<file path="src/rtl/ctrl_pkg.sv">
// Shared definitions for the register-file controller: opcodes, FSM states
// and immediate sign-extension helpers.
package ctrl_pkg;

  localparam logic [1:0] OP_ADD = 2'b00;
  localparam logic [1:0] OP_LW  = 2'b01;
  localparam logic [1:0] OP_SW  = 2'b10;
  localparam logic [1:0] OP_J   = 2'b11;

  localparam logic [7:0] HALT_INSTR = 8'hFF;

  typedef enum logic [2:0] {
    ST_IDLE,
    ST_FETCH,
    ST_DECODE,
    ST_EXEC,
    ST_MEM,
    ST_WB,
    ST_HALT,
    ST_WAIT_STEP
  } state_t;

  function automatic logic [7:0] sext2(input logic [1:0] v);
    return {{6{v[1]}}, v};
  endfunction

  function automatic logic [7:0] sext6(input logic [5:0] v);
    return {{2{v[5]}}, v};
  endfunction

endpackage

</file>
<file path="src/rtl/ctrl_decode.sv">
// Purely combinational instruction decoder: IR -> instruction class,
// writeback destination and sign-extended immediate.
module ctrl_decode
  import ctrl_pkg::*;
(
  input  logic [7:0] i_ir,
  output logic       o_is_add,
  output logic       o_is_lw,
  output logic       o_is_sw,
  output logic       o_is_j,
  output logic       o_is_halt,
  output logic [1:0] o_dest,
  output logic [7:0] o_imm
);

  logic [1:0] w_op;
  assign w_op = i_ir[7:6];

  always_comb begin
    o_is_halt = (i_ir == HALT_INSTR);
    o_is_add  = (w_op == OP_ADD);
    o_is_lw   = (w_op == OP_LW);
    o_is_sw   = (w_op == OP_SW);
    o_is_j    = (w_op == OP_J) && (i_ir != HALT_INSTR);
    o_dest    = 2'b00;
    if (w_op == OP_ADD)     o_dest = i_ir[1:0];
    else if (w_op == OP_LW) o_dest = i_ir[3:2];
    // Jumps take a 6-bit offset; memory ops take the 2-bit displacement.
    o_imm = (w_op == OP_J) ? sext6(i_ir[5:0]) : sext2(i_ir[1:0]);
  end

endmodule

</file>
<file path="src/rtl/reg_file_controller.sv">
// Multi-cycle fetch/decode/execute controller owning PC, IR and the retired
// instruction counter. Optional single-step mode: CTRL_SINGLE_STEP_EN.
module reg_file_controller
  import ctrl_pkg::*;
#(
  parameter logic [7:0] RESET_PC = 8'h00
) (
  input  logic       CLK,
  input  logic       RST_N,
  input  logic       START,
  input  logic [7:0] INSTR,
  input  logic       IMEM_ACK,
  input  logic       DMEM_ACK,
`ifdef CTRL_SINGLE_STEP_EN
  input  logic       STEP,
`endif
  output logic       IMEM_REQ,
  output logic [7:0] PC,
  output logic [7:0] IR,
  output logic [1:0] Read_Reg1,
  output logic [1:0] Read_Reg2,
  output logic [1:0] Write_Reg,
  output logic       RegWrite,
  output logic       State_Reg_Write,
  output logic       ALU_Src,
  output logic       DMEM_REQ,
  output logic       DMEM_WE,
  output logic       BUSY,
  output logic       HALTED,
  output logic [7:0] INSTR_COUNT
);

  localparam state_t ST_AFTER_RETIRE =
`ifdef CTRL_SINGLE_STEP_EN
    ST_WAIT_STEP;
`else
    ST_FETCH;
`endif

  state_t     r_state, w_next;
  logic [7:0] r_pc, r_ir, r_cnt;
  logic       w_is_add, w_is_lw, w_is_sw, w_is_j, w_is_halt;
  logic [1:0] w_dest;
  logic [7:0] w_imm;
  logic       w_load_ir, w_pc_rst, w_pc_jump, w_retire, w_cnt_clr;

  ctrl_decode u_decode (
    .i_ir      (r_ir),
    .o_is_add  (w_is_add),
    .o_is_lw   (w_is_lw),
    .o_is_sw   (w_is_sw),
    .o_is_j    (w_is_j),
    .o_is_halt (w_is_halt),
    .o_dest    (w_dest),
    .o_imm     (w_imm)
  );

  always_ff @(posedge CLK or negedge RST_N) begin
    if (!RST_N) r_state <= ST_IDLE;
    else        r_state <= w_next;
  end

  always_comb begin
    w_next          = r_state;
    w_load_ir       = 1'b0;
    w_pc_rst        = 1'b0;
    w_pc_jump       = 1'b0;
    w_retire        = 1'b0;
    w_cnt_clr       = 1'b0;
    IMEM_REQ        = 1'b0;
    DMEM_REQ        = 1'b0;
    DMEM_WE         = 1'b0;
    RegWrite        = 1'b0;
    State_Reg_Write = 1'b0;
    Write_Reg       = 2'b00;
    case (r_state)
      ST_IDLE: if (START) begin
        w_next   = ST_FETCH;
        w_pc_rst = 1'b1;
      end
      ST_HALT: if (START) begin
        w_next    = ST_FETCH;
        w_pc_rst  = 1'b1;
        w_cnt_clr = 1'b1;
      end
      ST_FETCH: begin
        IMEM_REQ = 1'b1;
        if (IMEM_ACK) begin
          w_load_ir = 1'b1;
          w_next    = ST_DECODE;
        end
      end
      ST_DECODE: begin
        if (w_is_halt) begin
          w_retire = 1'b1;
          w_next   = ST_HALT;
        end else if (w_is_j) begin
          w_pc_jump = 1'b1;
          w_retire  = 1'b1;
          w_next    = ST_AFTER_RETIRE;
        end else begin
          w_next = ST_EXEC;
        end
      end
      ST_EXEC: w_next = w_is_add ? ST_WB : ST_MEM;
      ST_MEM: begin
        DMEM_REQ = 1'b1;
        DMEM_WE  = w_is_sw;
        if (DMEM_ACK) begin
          w_retire = w_is_sw;
          w_next   = w_is_sw ? ST_AFTER_RETIRE : ST_WB;
        end
      end
      ST_WB: begin
        RegWrite        = 1'b1;
        State_Reg_Write = 1'b1;
        Write_Reg       = w_dest;
        w_retire        = 1'b1;
        w_next          = ST_AFTER_RETIRE;
      end
`ifdef CTRL_SINGLE_STEP_EN
      ST_WAIT_STEP: if (STEP) w_next = ST_FETCH;
`endif
      default: w_next = ST_IDLE;
    endcase
  end

  always_ff @(posedge CLK or negedge RST_N) begin
    if (!RST_N) begin
      r_pc  <= RESET_PC;
      r_ir  <= 8'h00;
      r_cnt <= 8'h00;
    end else begin
      // PC already points past the jump when DECODE adds the offset.
      if (w_pc_rst)       r_pc <= RESET_PC;
      else if (w_load_ir) r_pc <= r_pc + 8'd1;
      else if (w_pc_jump) r_pc <= r_pc + w_imm;
      if (w_load_ir) r_ir <= INSTR;
      if (w_cnt_clr)     r_cnt <= 8'h00;
      else if (w_retire) r_cnt <= r_cnt + 8'd1;
    end
  end

  assign PC          = r_pc;
  assign IR          = r_ir;
  assign INSTR_COUNT = r_cnt;
  assign Read_Reg1   = r_ir[5:4];
  assign Read_Reg2   = r_ir[3:2];
  assign ALU_Src     = w_is_lw | w_is_sw;
  assign BUSY        = (r_state != ST_IDLE) && (r_state != ST_HALT);
  assign HALTED      = (r_state == ST_HALT);

endmodule
</file>
<file path="config.mk">
export PLATFORM = ihp-sg13g2
export DESIGN_NAME = reg_file_controller
export DESIGN_NICKNAME = d
export VERILOG_FILES = /design/src/rtl/ctrl_pkg.sv /design/src/rtl/ctrl_decode.sv /design/src/rtl/reg_file_controller.sv
export SDC_FILE = /design/constraint.sdc
export NUM_CORES = 1
export LEC_CHECK = 0
export BUFFER_PORTS_ARGS = -buffer_cell sg13g2_buf_4
export CAP_MARGIN = 40
export CORE_ASPECT_RATIO = 0.75
export CORE_MARGIN = 24
export CORE_UTILIZATION = 40
export DETAILED_ROUTE_END_ITERATION = 10
export SLEW_MARGIN = 20
export SYNTH_ARGS = -nofsm -noshare
export SYNTH_HDL_FRONTEND = slang
export SYNTH_SLANG_ARGS = --single-unit
</file>
<file path="constraint.sdc">
create_clock -name CLK -period 1.5 [get_ports CLK]
set_clock_uncertainty 0.05 [all_clocks]
set_input_delay 0.3 -clock CLK [delete_from_list [all_inputs] [get_ports CLK]]
set_output_delay 0.3 -clock CLK [all_outputs]
set_load 0.01 [all_outputs]
</file>
# After elaboration in Yosys (flattened, before gate mapping)
# Cells that the tools add are included.
# totals
reg_bits,27
in_bits,13
output_inout_bits,38
wordCells,64
# classes
n_addsub,3
eq_ne,15
muxes,32
n_bitwise,1
reduce_logical,9
# ops
cell,count
two-way mux 8 bit,6
case mux 3 bit (6 select lines),1
adder 8 x 1 -> 8 bit (second input constant),2
two-way mux 1 bit,15
two-way mux 3 bit,5
== test 3 bit (second input constant),3
adder 8 bit,1
== test 8 bit (second input constant),1
two-way mux 2 bit,4
!= test 8 bit (second input constant),1
== test 3 x 2 -> 1 bit (second input constant),2
nonzero test 3 bit,2
== test 2 bit (second input constant),2
!= test 2 bit (second input constant),2
== test 3 x 1 -> 1 bit (second input constant),1
logical NOT 3 bit,1
!= test 3 bit (second input constant),1
case mux 1 bit (3 select lines),1
AND reduction 3 bit,1
== test 2 x 1 -> 1 bit (second input constant),1
logical AND 1 bit,2
logical NOT 2 bit,1
!= test 2 x 1 -> 1 bit (second input constant),1
nonzero test 2 bit,1
other kinds (2),2

# Logic depth before layout (Yosys ltp)
# Gate-level depths: netlist (run 1).
# logic_depth
depth_word,8
ltp_mapped,9
depth_no_buf,7

# Hierarchy
# From an unflattened synthesis (run 1), not the netlist that was laid out.
# hier_totals
hier_cells,281
area_unflattened_um2,3888.1
# modules_own_cells
mod,n_inst,cells_per_inst,area_each_um2,seq_area_each_um2
reg_file_controller,1,259,3644.9,1322.7
ctrl_decode,1,22,243.1,0.0

# Worst setup path before layout (run 1)
# OpenSTA, ideal clock, no wires.
# synth_timing
path_type,register to register
startpoint,register r_pc[0] (netlist: PC[0])
endpoint,register r_pc[7] (netlist: PC[7])
setup_time_ns,0.122
arrival_time_ns,1.260
required_time_ns,1.328
slack_ns,0.068
path_stages_with_launch,9
n_path_buf,1
synth_period_minus_slack_ns,1.432
path_cell_list,dfrbpq_1 buf_8 and3_1 o21ai_1 a221oi_1 nor2b_2 o21ai_1 mux2_1 mux2_1
# synth_via
elab_chain_cells,4
elab_cells_between_ends,5
classes_between,2 x add/sub; 3 x mux
# synth_lines
item,line_no,rtl
from (decl),reg_file_controller.sv:41,"logic [7:0] r_pc, r_ir, r_cnt;"
from (signal assigned),reg_file_controller.sv:136,else if (w_load_ir) r_pc <= r_pc + 8'd1;
from (signal assigned),reg_file_controller.sv:137,else if (w_pc_jump) r_pc <= r_pc + w_imm;
adder 8 bit,reg_file_controller.sv:137,
two-way mux 8 bit,reg_file_controller.sv:137,
two-way mux 8 bit *,reg_file_controller.sv:136,
two-way mux 8 bit *,reg_file_controller.sv:135,if (w_pc_rst) r_pc <= RESET_PC;
# Mark *: on every way between the ends. The rest lies on a longest branch, timed or not. The select of a mux whose other input is x is not followed.
# A chain may end at the register's enable or synchronous reset.

# Worst setup path in the final report (run 1)
# layout_timing
startpoint,register r_ir[7] (netlist: IR[7])
endpoint,register r_pc[7] (netlist: PC[7])
# layout_via
elab_chain_cells,6
elab_cells_between_ends,13
classes_between,1 x add/sub; 3 x eq/ne; 7 x mux; 2 x reduce/logical
# layout_lines
item,line_no,rtl
from (decl),reg_file_controller.sv:41,
from (signal assigned),reg_file_controller.sv:131,r_ir <= 8'h00;
from (signal assigned),reg_file_controller.sv:138,if (w_load_ir) r_ir <= INSTR;
== test 2 bit or != test 8 bit (tied branches),"ctrl_decode.sv:24, ctrl_decode.sv:29",
two-way mux 8 bit or logical AND 1 bit (tied branches),"ctrl_decode.sv:29, ctrl_decode.sv:24",
adder 8 bit or two-way mux 1 bit (tied branches),"reg_file_controller.sv:137, reg_file_controller.sv:97",
two-way mux 8 bit or two-way mux 1 bit (tied branches),"reg_file_controller.sv:137, reg_file_controller.sv:94",
two-way mux 8 bit or two-way mux 1 bit (tied branches),"reg_file_controller.sv:136, reg_file_controller.sv:76",
two-way mux 8 bit or nonzero test 3 bit (tied branches),-,
# Parallel ways exist; a longest one is shown, timed or not. The select of a mux whose other input is x is not followed.

==> results.md, run 1 <==
* Status: finished, final reports clean
* Share of cells above drive strength 1 at a little over a fifth
* Metal2 wire length at about 4.5 mm
* Post-Syn Area at 0.00376 sq mm
* Filler Cell Count at 515
* Final core occ at 56.3%
* Slowest CP cell: dfrbpq_2
* Endpoints failing hold at 0
* Synthesized Nets at approximately 290
* Number of global-route vias before repair at roughly 2300
* Worst-path clk slew at roughly 0.060 ns
* Top cells by area, synth: dfrbpq_1 (35%), nor2_1 (6.2%), o21ai_1 (6.0%)
* Grt ovf at 0
* Post-CTS Hold Buffers at 0
* Placer Congestion at 0.522
* DR vias at 2356
* Die Span Y at 132 microns
* First-pass GRT wire length at ~14 mm
* Nets at between 400 and 500
* HP Class: input port to flip-flop
* Register area share after synthesis at between 30% and 40%
* Max-fanout violation count at 0
* Crit Path Max Fanout at 6
* Synth area leader: dfrbpq_1
* DR WL Metal3 at roughly 4.8 mm
* Well Taps at 0
* Ant. Diodes at 0
* Worst EP required at ~1.5 ns
* Tot GR Track Use at ~5.9%
* Initial Util at 42.3%
* Count of pins over their slew limit at 0
* Commonest cells post-synth: nor2_1 (32), dfrbpq_1 (27), o21ai_1 (25), a21oi_1 (21), nand2_1 (18)
* Io pins at between 50 and 60
* Max-Cap Viols at 0
* Synth top area share at around a third
* Final critical-path share of the clock period at 96.6%
* Worst slew pin tran at around 0.23 ns
* TritonCTS clock tree: built
* Slew headroom at between 90% and 100%
* Setup tns final at 0 ns
* Final ANT Viol Nets at 0
* FP Rows at 21
* Die X at 160 microns
* Startpoint types: flip-flop
* # H-tree levels at 2
* Final WL at 9.74 mm
* Routed WL per cell at 25.1 microns
* Root buf cell: buf_4
* HPWL after detailed placement at between 7 and 8 mm
* WS Path Type: flip-flop to flip-flop
* Multi-input gate area at ~0.0022 sq mm
* DRC at 0
* Clock buffer depth at 2
* Worst-path cell chain: nand2_2 > buf_1 > nor4_2 > buf_2 > nand3b_1 > nor4_2 > o21ai_1 > mux2_1 > mux2_1
* Synth warn at 1
* CTS Sinks at 27
* Area delta synth->final at 33.0%
* FF/Latch Area at ~0.0013 sq mm
* DRT iter0 DRCs at 169
* Die area at between 0.02 and 0.025 sq mm
* Yosys reg bits at 27
* Most common cell in the netlist: nor2_1
* Core Region at 0.00888 sq mm
* Port Buffers at 50
* Via-to-Cell Ratio at between 6 and 7
* Final count of negative-setup-slack endpoints at 0
* Metal4 wire length at between 400 and 500 microns
* Fmax at just under 700 MHz
* RSZ-0062 raised after global routing: true
* Initial antenna violation count at 0
* Crit-path max cell delay at about 0.21 ns
* Crit. End Element: flip-flop
* Maximum number of pins on one net before global-route repair at 9
* Pwr/cell area at between 800 and 900 mW/mm^2
* Syn avg cell area at 13.7 sq um
* TritonRoute pass-1 iters at 4
* Peak supply drop at approximately 11000 uV
* Post-layout min period at 1.45 ns
* TritonCTS Buffers at 5
* CP Data Arrival Time at ~1.5 ns
* Ys flop type: dfrbpq_1
* Leak at 269 nW
* Synth cell types at 32
* Post-Syn Instances at roughly 270
* Worst-Skew Late Latency at ~0.2 ns
==> registers in the layout (all words and copies together) (netlist names) <==
register / cells
r_state: 3
IR: 8
INSTR_COUNT: 8
PC: 8
==> logic make-up after synthesis <==
group	count (synthesis)	share of synthesized area, %
flip-flops	27	35.2
XOR/XNOR	12	4.64
AND/OR/NAND/NOR	126	30.2
multiplexers	10	4.83
AO/OA/AOI/OAI	65	17.4
buffers and inverters	34	7.63
==> per-layer routing <==
metal | vias to the layer above | part of all wire, % | global-route usage [%]
Metal5 | - | 0.42 | 0
Metal4 | 3 | 4.8 | 0
Metal3 | 85 | 49 | 10.5
Metal2 | 1057 | 46 | 13.1
Metal1 | 1211 | - | -
==> critical path, delay by kind of cell (launching register included) <==
kind	cells	cell delay (ns)
AND/OR/NAND/NOR	4	0.46
multiplexers	2	0.27
buffers and inverters	2	0.23
flip-flops	1	0.21
AO/OA/AOI/OAI	1	0.10
==> power breakdown <==
group	switching, mW	internal, mW
logic	1.21	1.12
registers	0.203	1.36
clock network	0.169	0.126
total	1.58	2.60
==> worst paths after layout <==
check	start	to	slack [ns]	cells past startpoint
setup / recovery	IR[7]	PC[7]	0.05	9
hold / removal	INSTR[0]	IR[0]	0.20	3
setup reg to reg	IR[7]	PC[7]	0.05	9
hold reg to reg	INSTR_COUNT[0]	INSTR_COUNT[0]	0.27	1
max in group asynchronous	RST_N	IR[2]	0.85	2
min in group asynchronous	RST_N	IR[7]	0.26	1
==> metrics by stage <==
step / cells / hold WS, ns / power, mW / setup WS, ns / area [sq um]
2_1_floorplan: 274 / 0.263 / 2.84 / 0.0682 / 3760
3_3_place_gp: 364 / 0.258 / 3.72 / 0.0372 / 4720
3_5_place_dp: 364 / 0.263 / 3.75 / -0.0221 / 4720
4_1_cts: 371 / 0.186 / 4.06 / 0.0126 / 4800
5_1_grt: 388 / 0.195 / 4.48 / -0.0443 / 5000
6_report: 388 / 0.199 / 4.18 / 0.0514 / 5000
==> what timing repair did <==
action | 4_1_cts | 5_1_grt
pin swaps | 1 | 8
setup buffers | 1 | 17
endpoints found under the setup margin | 3 | 12
resized for setup | 0 | 21
==> placed cells by master (no fill, tap or decap) <==
cell type | synthesis | final
buf_1 | 13 | 68
buf_4 | 1 | 56
nor2_1 | 32 | 30
o21ai_1 | 25 | 25
a21oi_1 | 21 | 20
dfrbpq_1 | 27 | 19
nand2_1 | 18 | 18
nor3_1 | 16 | 15
inv_1 | 13 | 14
and2_1 | 13 | 12
mux2_1 | 10 | 10
buf_2 | 4 | 10
dfrbpq_2 | 0 | 8
nand2b_1 | 9 | 8
nand4_1 | 8 | 8
nand3_1 | 8 | 8
a22oi_1 | 8 | 8
xor2_1 | 6 | 6
xnor2_1 | 6 | 6
a221oi_1 | 6 | 6
nand3b_1 | 5 | 5
a21o_1 | 5 | 5
or2_1 | 4 | 4
nor2b_1 | 2 | 2
nor4_2 | 1 | 2
nor2_2 | 0 | 2
and3_1 | 2 | 2
or4_1 | 2 | 2
or3_1 | 2 | 2
nor3_2 | 0 | 1
nand2_2 | 1 | 1
and4_1 | 1 | 1
and2_2 | 0 | 1
a21oi_2 | 0 | 1
nand2b_2 | 0 | 1
nor2b_2 | 1 | 1
==> final cells by class <==
class,instances,area share (%)
Sequential cell,27,26.8
Multi-Input combinational cell,213,43.7
Timing Repair Buffer,129,26.5
Clock inverter,1,0.109
Inverter,13,1.42
Clock buffer,5,1.45
Note: power is estimated with default switching activity, not from simulation.
==> run 2, diff against run 1 <==
- CORE_UTILIZATION: 40 -> 50
- PLACE_DENSITY: default -> 0.77
==> run 2 against run 1 <==
Compared with the run above:
- first-iteration DRC count down 27%
- critical path depth down 1
- critical path type unchanged
- non-clock buffer count down 16
- hold slack better by 0.012 ns
- combinational power down 6%
- clock power down 6.8%
- clock-buffer cell count unchanged
- cell area down 2.1%
- core utilization up 12 points
- worst setup slack better by 0.0027 ns
==> results.md, run 2 (synthesis gave the netlist of run 1 again) <==
* Post-CTS Hold Buffers at 0 (unchanged)
* Crit. End Element: flip-flop
* Number of global-route vias before repair at 2340 (+1.3%)
* Port Buffers at 50 (unchanged)
* HP Class: input port to flip-flop
* Post-layout min period at 1.45 ns (-0.00267 ns)
* TritonRoute pass-1 iters at 4 (unchanged)
* Post-Place Cell Area at 0.00465 sq mm (-1.5%)
* Core Region at 0.00717 sq mm (-19%)
* Worst-path clk slew at 0.05 ns (about the same)
* Worst EP required at 1.53 ns (about the same)
* Area delta synth->final at 30.1%
* Commonest cells after routing, fill and taps aside: buf_4 (56), buf_1 (53), nor2_1 (31)
* Post-Place Cells at 355 (-2.5%)
* Peak supply drop at 13200 uV (+26%)
* Worst slew pin tran at 0.220 ns (-0.0107 ns)
* Crit-path max cell delay at 0.22 ns (about the same)
* Routed WL per cell at 24.2 microns (-3.8%)
* Grt ovf at 0 (unchanged)
* Slew headroom at 91.2% (+0.43 points)
* Initial antenna violation count at 0 (unchanged)
* Max-Cap Viols at 0 (unchanged)
* Final count of negative-setup-slack endpoints at 0 (unchanged)
* Root buf cell: buf_4
* Maximum number of pins on one net before global-route repair at 9 (unchanged)
* Commonest non-fill, non-tap cell in the layout: buf_4
* DR vias at 2253 (-4.4%)
* Worst-Skew Late Latency at 0.19 ns (about the same)
* HPWL after detailed placement at 7.41 mm (-3.1%)
* RSZ-0062 raised after global routing: true
* First-pass GRT wire length at 14.8 mm (+3.4%)
* TritonCTS clock tree: built
* Ant. Diodes at 0 (unchanged)
* DRC at 0 (unchanged)
* Endpoints failing hold at 0 (unchanged)
* Nets at 386 (-4.0%)
* # H-tree levels at 2 (unchanged)
* Final std cells w/o fill at 372 (-4.1%)
* Crit Path Max Fanout at 7 (+1)
* Leak at 172 nW (-36%)
* Final WL at 8.98 mm (-7.7%)
* Status: finished, final reports clean
* Count of pins over their slew limit at 0 (unchanged)
* Die area at 0.0182 sq mm (-14%)
* Final critical-path share of the clock period at 96.4% (-0.18 points)
* Final ANT Viol Nets at 0 (unchanged)
* Fmax at 692 MHz (+0.18%)
* Via-to-Cell Ratio at 6.06 (-0.26%)
* Worst-path cell chain: or2_2 > o21ai_1 > a22oi_1 > buf_1 > nor2b_2 > o21ai_1 > mux2_1 > mux2_1
* CP Data Arrival Time at 1.47 ns (-0.02 ns)
* Well Taps at 0 (unchanged)
* CTS Sinks at 27 (unchanged)
* Max-fanout violation count at 0 (unchanged)
* Initial Util at 52.4% (+10 points)
* TritonCTS Buffers at 5 (unchanged)
* Pwr/cell area at 828 mW/mm^2 (-1.1%)
* Startpoint types: flip-flop
* Tot GR Track Use at 6.90% (+1.0 points)
* Slowest CP cell: dfrbpq_2
* Die X at 148 microns (-7.4%)
* Share of cells above drive strength 1 at 22.8% (+1.2 points)
* Die Span Y at 123 microns (-6.7%)
* Clock buffer depth at 2 (unchanged)
* DRT iter0 DRCs at 123 (-27%)
* WS Path Type: flip-flop to flip-flop
* Io pins at 51 (unchanged)
* Placer Congestion at 0.535 (+2.5%)
* Final Cell Area at 0.00489 sq mm (-2.1%)
* FP Rows at 19 (-9.5%)
==> run 2: stage by stage <==
| step | TNS, ns | util (%) | hold slack, ns | setup slack, ns | total power, mW |
|---|---|---|---|---|---|
| 6_report | 0 | 68.2 | 0.211 | 0.0541 | 4.05 |
| 5_1_grt | -0.0860 | 68.2 | 0.206 | -0.0406 | 4.37 |
| 4_1_cts | -0.00983 | 66.3 | 0.203 | -0.00983 | 3.98 |
| 3_5_place_dp | -0.174 | 64.8 | 0.270 | -0.0748 | 3.68 |
| 3_3_place_gp | -0.0388 | 64.8 | 0.262 | -0.0356 | 3.63 |
| 2_1_floorplan | 0 | - | 0.263 | 0.0682 | 2.84 |
==> run 2: per-layer routing <==
layer   wire [microns]  up-vias  global-route usage (%)
Metal1               -     1171                       -
Metal2            4440     1027                    16.3
Metal4             252        0                       0
Metal3            4300       55                    11.7
Metal5               0        -                       0
==> run 2: where the power goes <==
part	switching, mW	internal, mW
clock network	0.150	0.125
logic	1.13	1.05
registers	0.227	1.36
==> run 2: final timing paths <==
path,start,slack (ns),endpoint,cells after the start
setup / recovery,r_state[2],0.05,PC[7],8
hold reg to reg,INSTR_COUNT[0],0.27,INSTR_COUNT[0],1
min in group asynchronous,RST_N,0.26,INSTR_COUNT[2],1
setup reg to reg,r_state[2],0.05,PC[7],8
hold / removal,INSTR[0],0.21,IR[0],3
max in group asynchronous,RST_N,0.86,IR[4],2
==> run 2: cell type report <==
| type | count | area [sq um] |
|---|---|---|
| clock inverters | 1 | 5.44 |
| clock buffers | 5 | 72.6 |
| fillers | 382 | 2280 |
| multi-input cells | 213 | 2190 |
| inverters | 13 | 70.8 |
| repair buffers | 113 | 1210 |
| flip-flops and latches | 27 | 1340 |
==> run 2: worst max-delay path: cells and delay by family, from the launching register on <==
family | cells | cell delay [ns]
AO/OA/AOI/OAI | 3 | 0.38
buffers and inverters | 1 | 0.11
flip-flops | 1 | 0.22
multiplexers | 2 | 0.29
AND/OR/NAND/NOR | 2 | 0.28
==> run 2: repair_timing <==
item | in CTS | in global routing
endpoints found under the setup margin | 5 | 14
pin swaps | 1 | 10
setup buffers | 2 | 9
resized for setup | 5 | 20
==> run 3, diff against run 2 <==
--- a/constraint.sdc
+++ b/constraint.sdc
@@ -4,2 +4,2 @@
 set_output_delay 0.3 -clock CLK [all_outputs]
-set_load 0.01 [all_outputs]
+set_load 0.005 [all_outputs]
==> run 3 against run 2 <==
Compared with the run above:
- hold slack gained 0.0069 ns
- global-route usage fell by 0.25 points
- first-iteration DRC count increased by 24%
- largest cell class unchanged
- maximum frequency about the same
- sequential power hardly changed
- clock power hardly changed
==> results.md, run 3 (synthesis gave the netlist of run 1 again) <==
* Well Taps at 0 (unchanged)
* Net Switching at 1.46 mW (-3.2%)
* Post-CTS Hold Buffers at 0 (unchanged)
* Final ANT Viol Nets at 0 (unchanged)
* Pwr/cell area at 819 mW/mm^2 (-1.2%)
* Crit. End Element: flip-flop
* Commonest non-fill, non-tap cell in the layout: buf_1
* CTS Sinks at 27 (unchanged)
* Core Region at 0.00717 sq mm (unchanged)
* Grt ovf at 0 (unchanged)
* Worst EP required at 1.53 ns (about the same)
* TritonRoute pass-1 iters at 4 (unchanged)
* Worst r2r dst: PC[7]
* Die X at 148 microns (unchanged)
* Peak supply drop at 10100 uV (-24%)
* Post-Place Cells at 357 (+0.56%)
* CP Data Arrival Time at 1.47 ns (about the same)
* Tot GR Track Use at 6.65% (-0.25 points)
* Final WS setup at 0.0542 ns (+0.0000986 ns)
* Port Buffers at 50 (unchanged)
* HP Class: input port to flip-flop
* Initial antenna violation count at 0 (unchanged)
* Endpoints failing hold at 0 (unchanged)
* Worst-path clk slew at 0.05 ns (about the same)
* Worst-Skew Late Latency at 0.19 ns (about the same)
* DRT iter0 DRCs at 153 (+24%)
* Area delta synth->final at 30.7%
* Startpoint types: flip-flop
* TritonCTS Buffers at 5 (unchanged)
* Worst slew pin tran at 0.242 ns (+0.0216 ns)
* Status: finished, final reports clean
* # H-tree levels at 2 (unchanged)
* Number of global-route vias before repair at 2294 (-2.0%)
* P_int at 2.56 mW (+0.71%)
* Clk pwr share at 6.8% (about the same)
* Max-fanout violation count at 0 (unchanged)
* TritonCTS clock tree: built
* Final critical-path share of the clock period at 96.4% (about the same)
* Count of pins over their slew limit at 0 (unchanged)
* DRC at 0 (unchanged)
* Commonest cells after routing, fill and taps aside: buf_1 (59), buf_4 (56), nor2_1 (29)
* Net Sw Frac at 36.4% (-0.92 points)
* Final count of negative-setup-slack endpoints at 0 (unchanged)
* Maximum number of pins on one net before global-route repair at 9 (unchanged)
* DR vias at 2250 (-0.13%)
* Final std cells w/o fill at 375 (+0.81%)
* RR Startpoint: IR[7]
* Placer Congestion at 0.555 (+3.7%)
* Fmax at 692 MHz (about the same)
* Via-to-Cell Ratio at 6.00 (-0.93%)
* Initial Util at 52.4% (unchanged)
* Worst Reg-to-Reg Cells at 8 (unchanged)
* Final WL at 9.05 mm (+0.71%)
* Clock buffer depth at 2 (unchanged)
* HPWL after detailed placement at 7.25 mm (-2.2%)
* Crit Path Max Fanout at 4 (-3)
* Critical path origin: IR[7]
* Io pins at 51 (unchanged)
* Root buf cell: buf_4
* WS Path Type: flip-flop to flip-flop
* Ant. Diodes at 0 (unchanged)
* Share of cells above drive strength 1 at 22.4% (-0.45 points)
* Post-layout min period at 1.45 ns (-0.0000986 ns)
* Worst setup path end: PC[7]
* Leak at 170 nW (-1.2%)
* Slew headroom at 90.3% (-0.86 points)
* First-pass GRT wire length at 14.2 mm (-4.0%)
* Die Span Y at 123 microns (unchanged)
* Routed WL per cell at 24.1 microns (about the same)
* Pre-CTS setup slack at -0.0651 ns (+0.00978 ns)
* FP Rows at 19 (unchanged)
* Logic pwr share at 53.7% (-0.2 points)
* Max-Cap Viols at 0 (unchanged)
* Reg-to-reg setup timing slack at 0.05 ns (about the same)
* Sequential power share at 39.5% (+0.2 points)
* Nets at 389 (+0.78%)
* Die area at 0.0182 sq mm (unchanged)
## run 3: cell count changes in the layout (fill, tap and decap cells not counted), sizes merged
| cell | previous run | this run |
|---|---|---|
| buf | 118 | 121 |
## run 3: power groups by stage
stage	registers, mW	clock network (mW)	logic (mW)
after floorplan	1.53	0	1.24
after global placement	1.57	0	2.01
after detailed placement	1.57	0	2.04
after CTS	1.56	0.285	2.06
after global routing	1.62	0.310	2.39
final	1.59	0.274	2.16
## run 3: cell type report
cell class                 instances  area [sq um]
clock buffer                       5          72.6
clock inverter                     1          5.44
fill                             375          2260
inverter                          13          70.8
multi-input combinational        213          2200
sequential                        27          1340
timing repair buffer             116          1220
## run 3: worst min-delay path by stage
stage	startpoint	endpoint	depth (start not counted)
after floorplan	INSTR_COUNT[0]	INSTR_COUNT[0]	1
after global placement	INSTR_COUNT[0]	INSTR_COUNT[0]	1
after detailed placement	INSTR_COUNT[0]	INSTR_COUNT[0]	1
after CTS	INSTR[3]	IR[3]	3
after global routing	INSTR[3]	IR[3]	3
final	INSTR[0]	IR[0]	3
## run 3: layer usage
metal | part of all wire [%] | wire (microns) | global-route usage, % | vias to the layer above
Metal1 | - | - | - | 1179
Metal2 | 49 | 4410 | 15.2 | 1014
Metal3 | 48 | 4330 | 11.6 | 57
Metal4 | 3.4 | 307 | 0.123 | 0
Metal5 | 0 | 0 | 0 | -
## run 3: critical path, cell delays in order (launching register included)
cell      delay, ns
dfrbpq_1       0.20
buf_1          0.11
nand3_1        0.14
a221oi_1       0.23
buf_1          0.13
nor2b_2        0.04
o21ai_1        0.13
mux2_1         0.14
mux2_1         0.16
## run 3: stage by stage
| stage | area (sq um) | utilization (%) | setup TNS, ns | power, mW | hold WS [ns] |
|---|---|---|---|---|---|
| after floorplan | 3760 | - | 0 | 2.77 | 0.242 |
| after global placement | 4670 | 65.1 | 0 | 3.58 | 0.261 |
| after detailed placement | 4670 | 65.1 | -0.0978 | 3.61 | 0.269 |
| after CTS | 4760 | 66.3 | 0 | 3.91 | 0.209 |
| after global routing | 4910 | 68.4 | -0.0507 | 4.32 | 0.210 |
| final | 4910 | 68.4 | 0 | 4.02 | 0.218 |
## run 3: repair_timing
| action | CTS | global route |
|---|---|---|
| gates resized for setup | 3 | 18 |
| setup buffers | 0 | 12 |
| pin swaps | 1 | 9 |
| setup endpoints to repair | 2 | 9 |
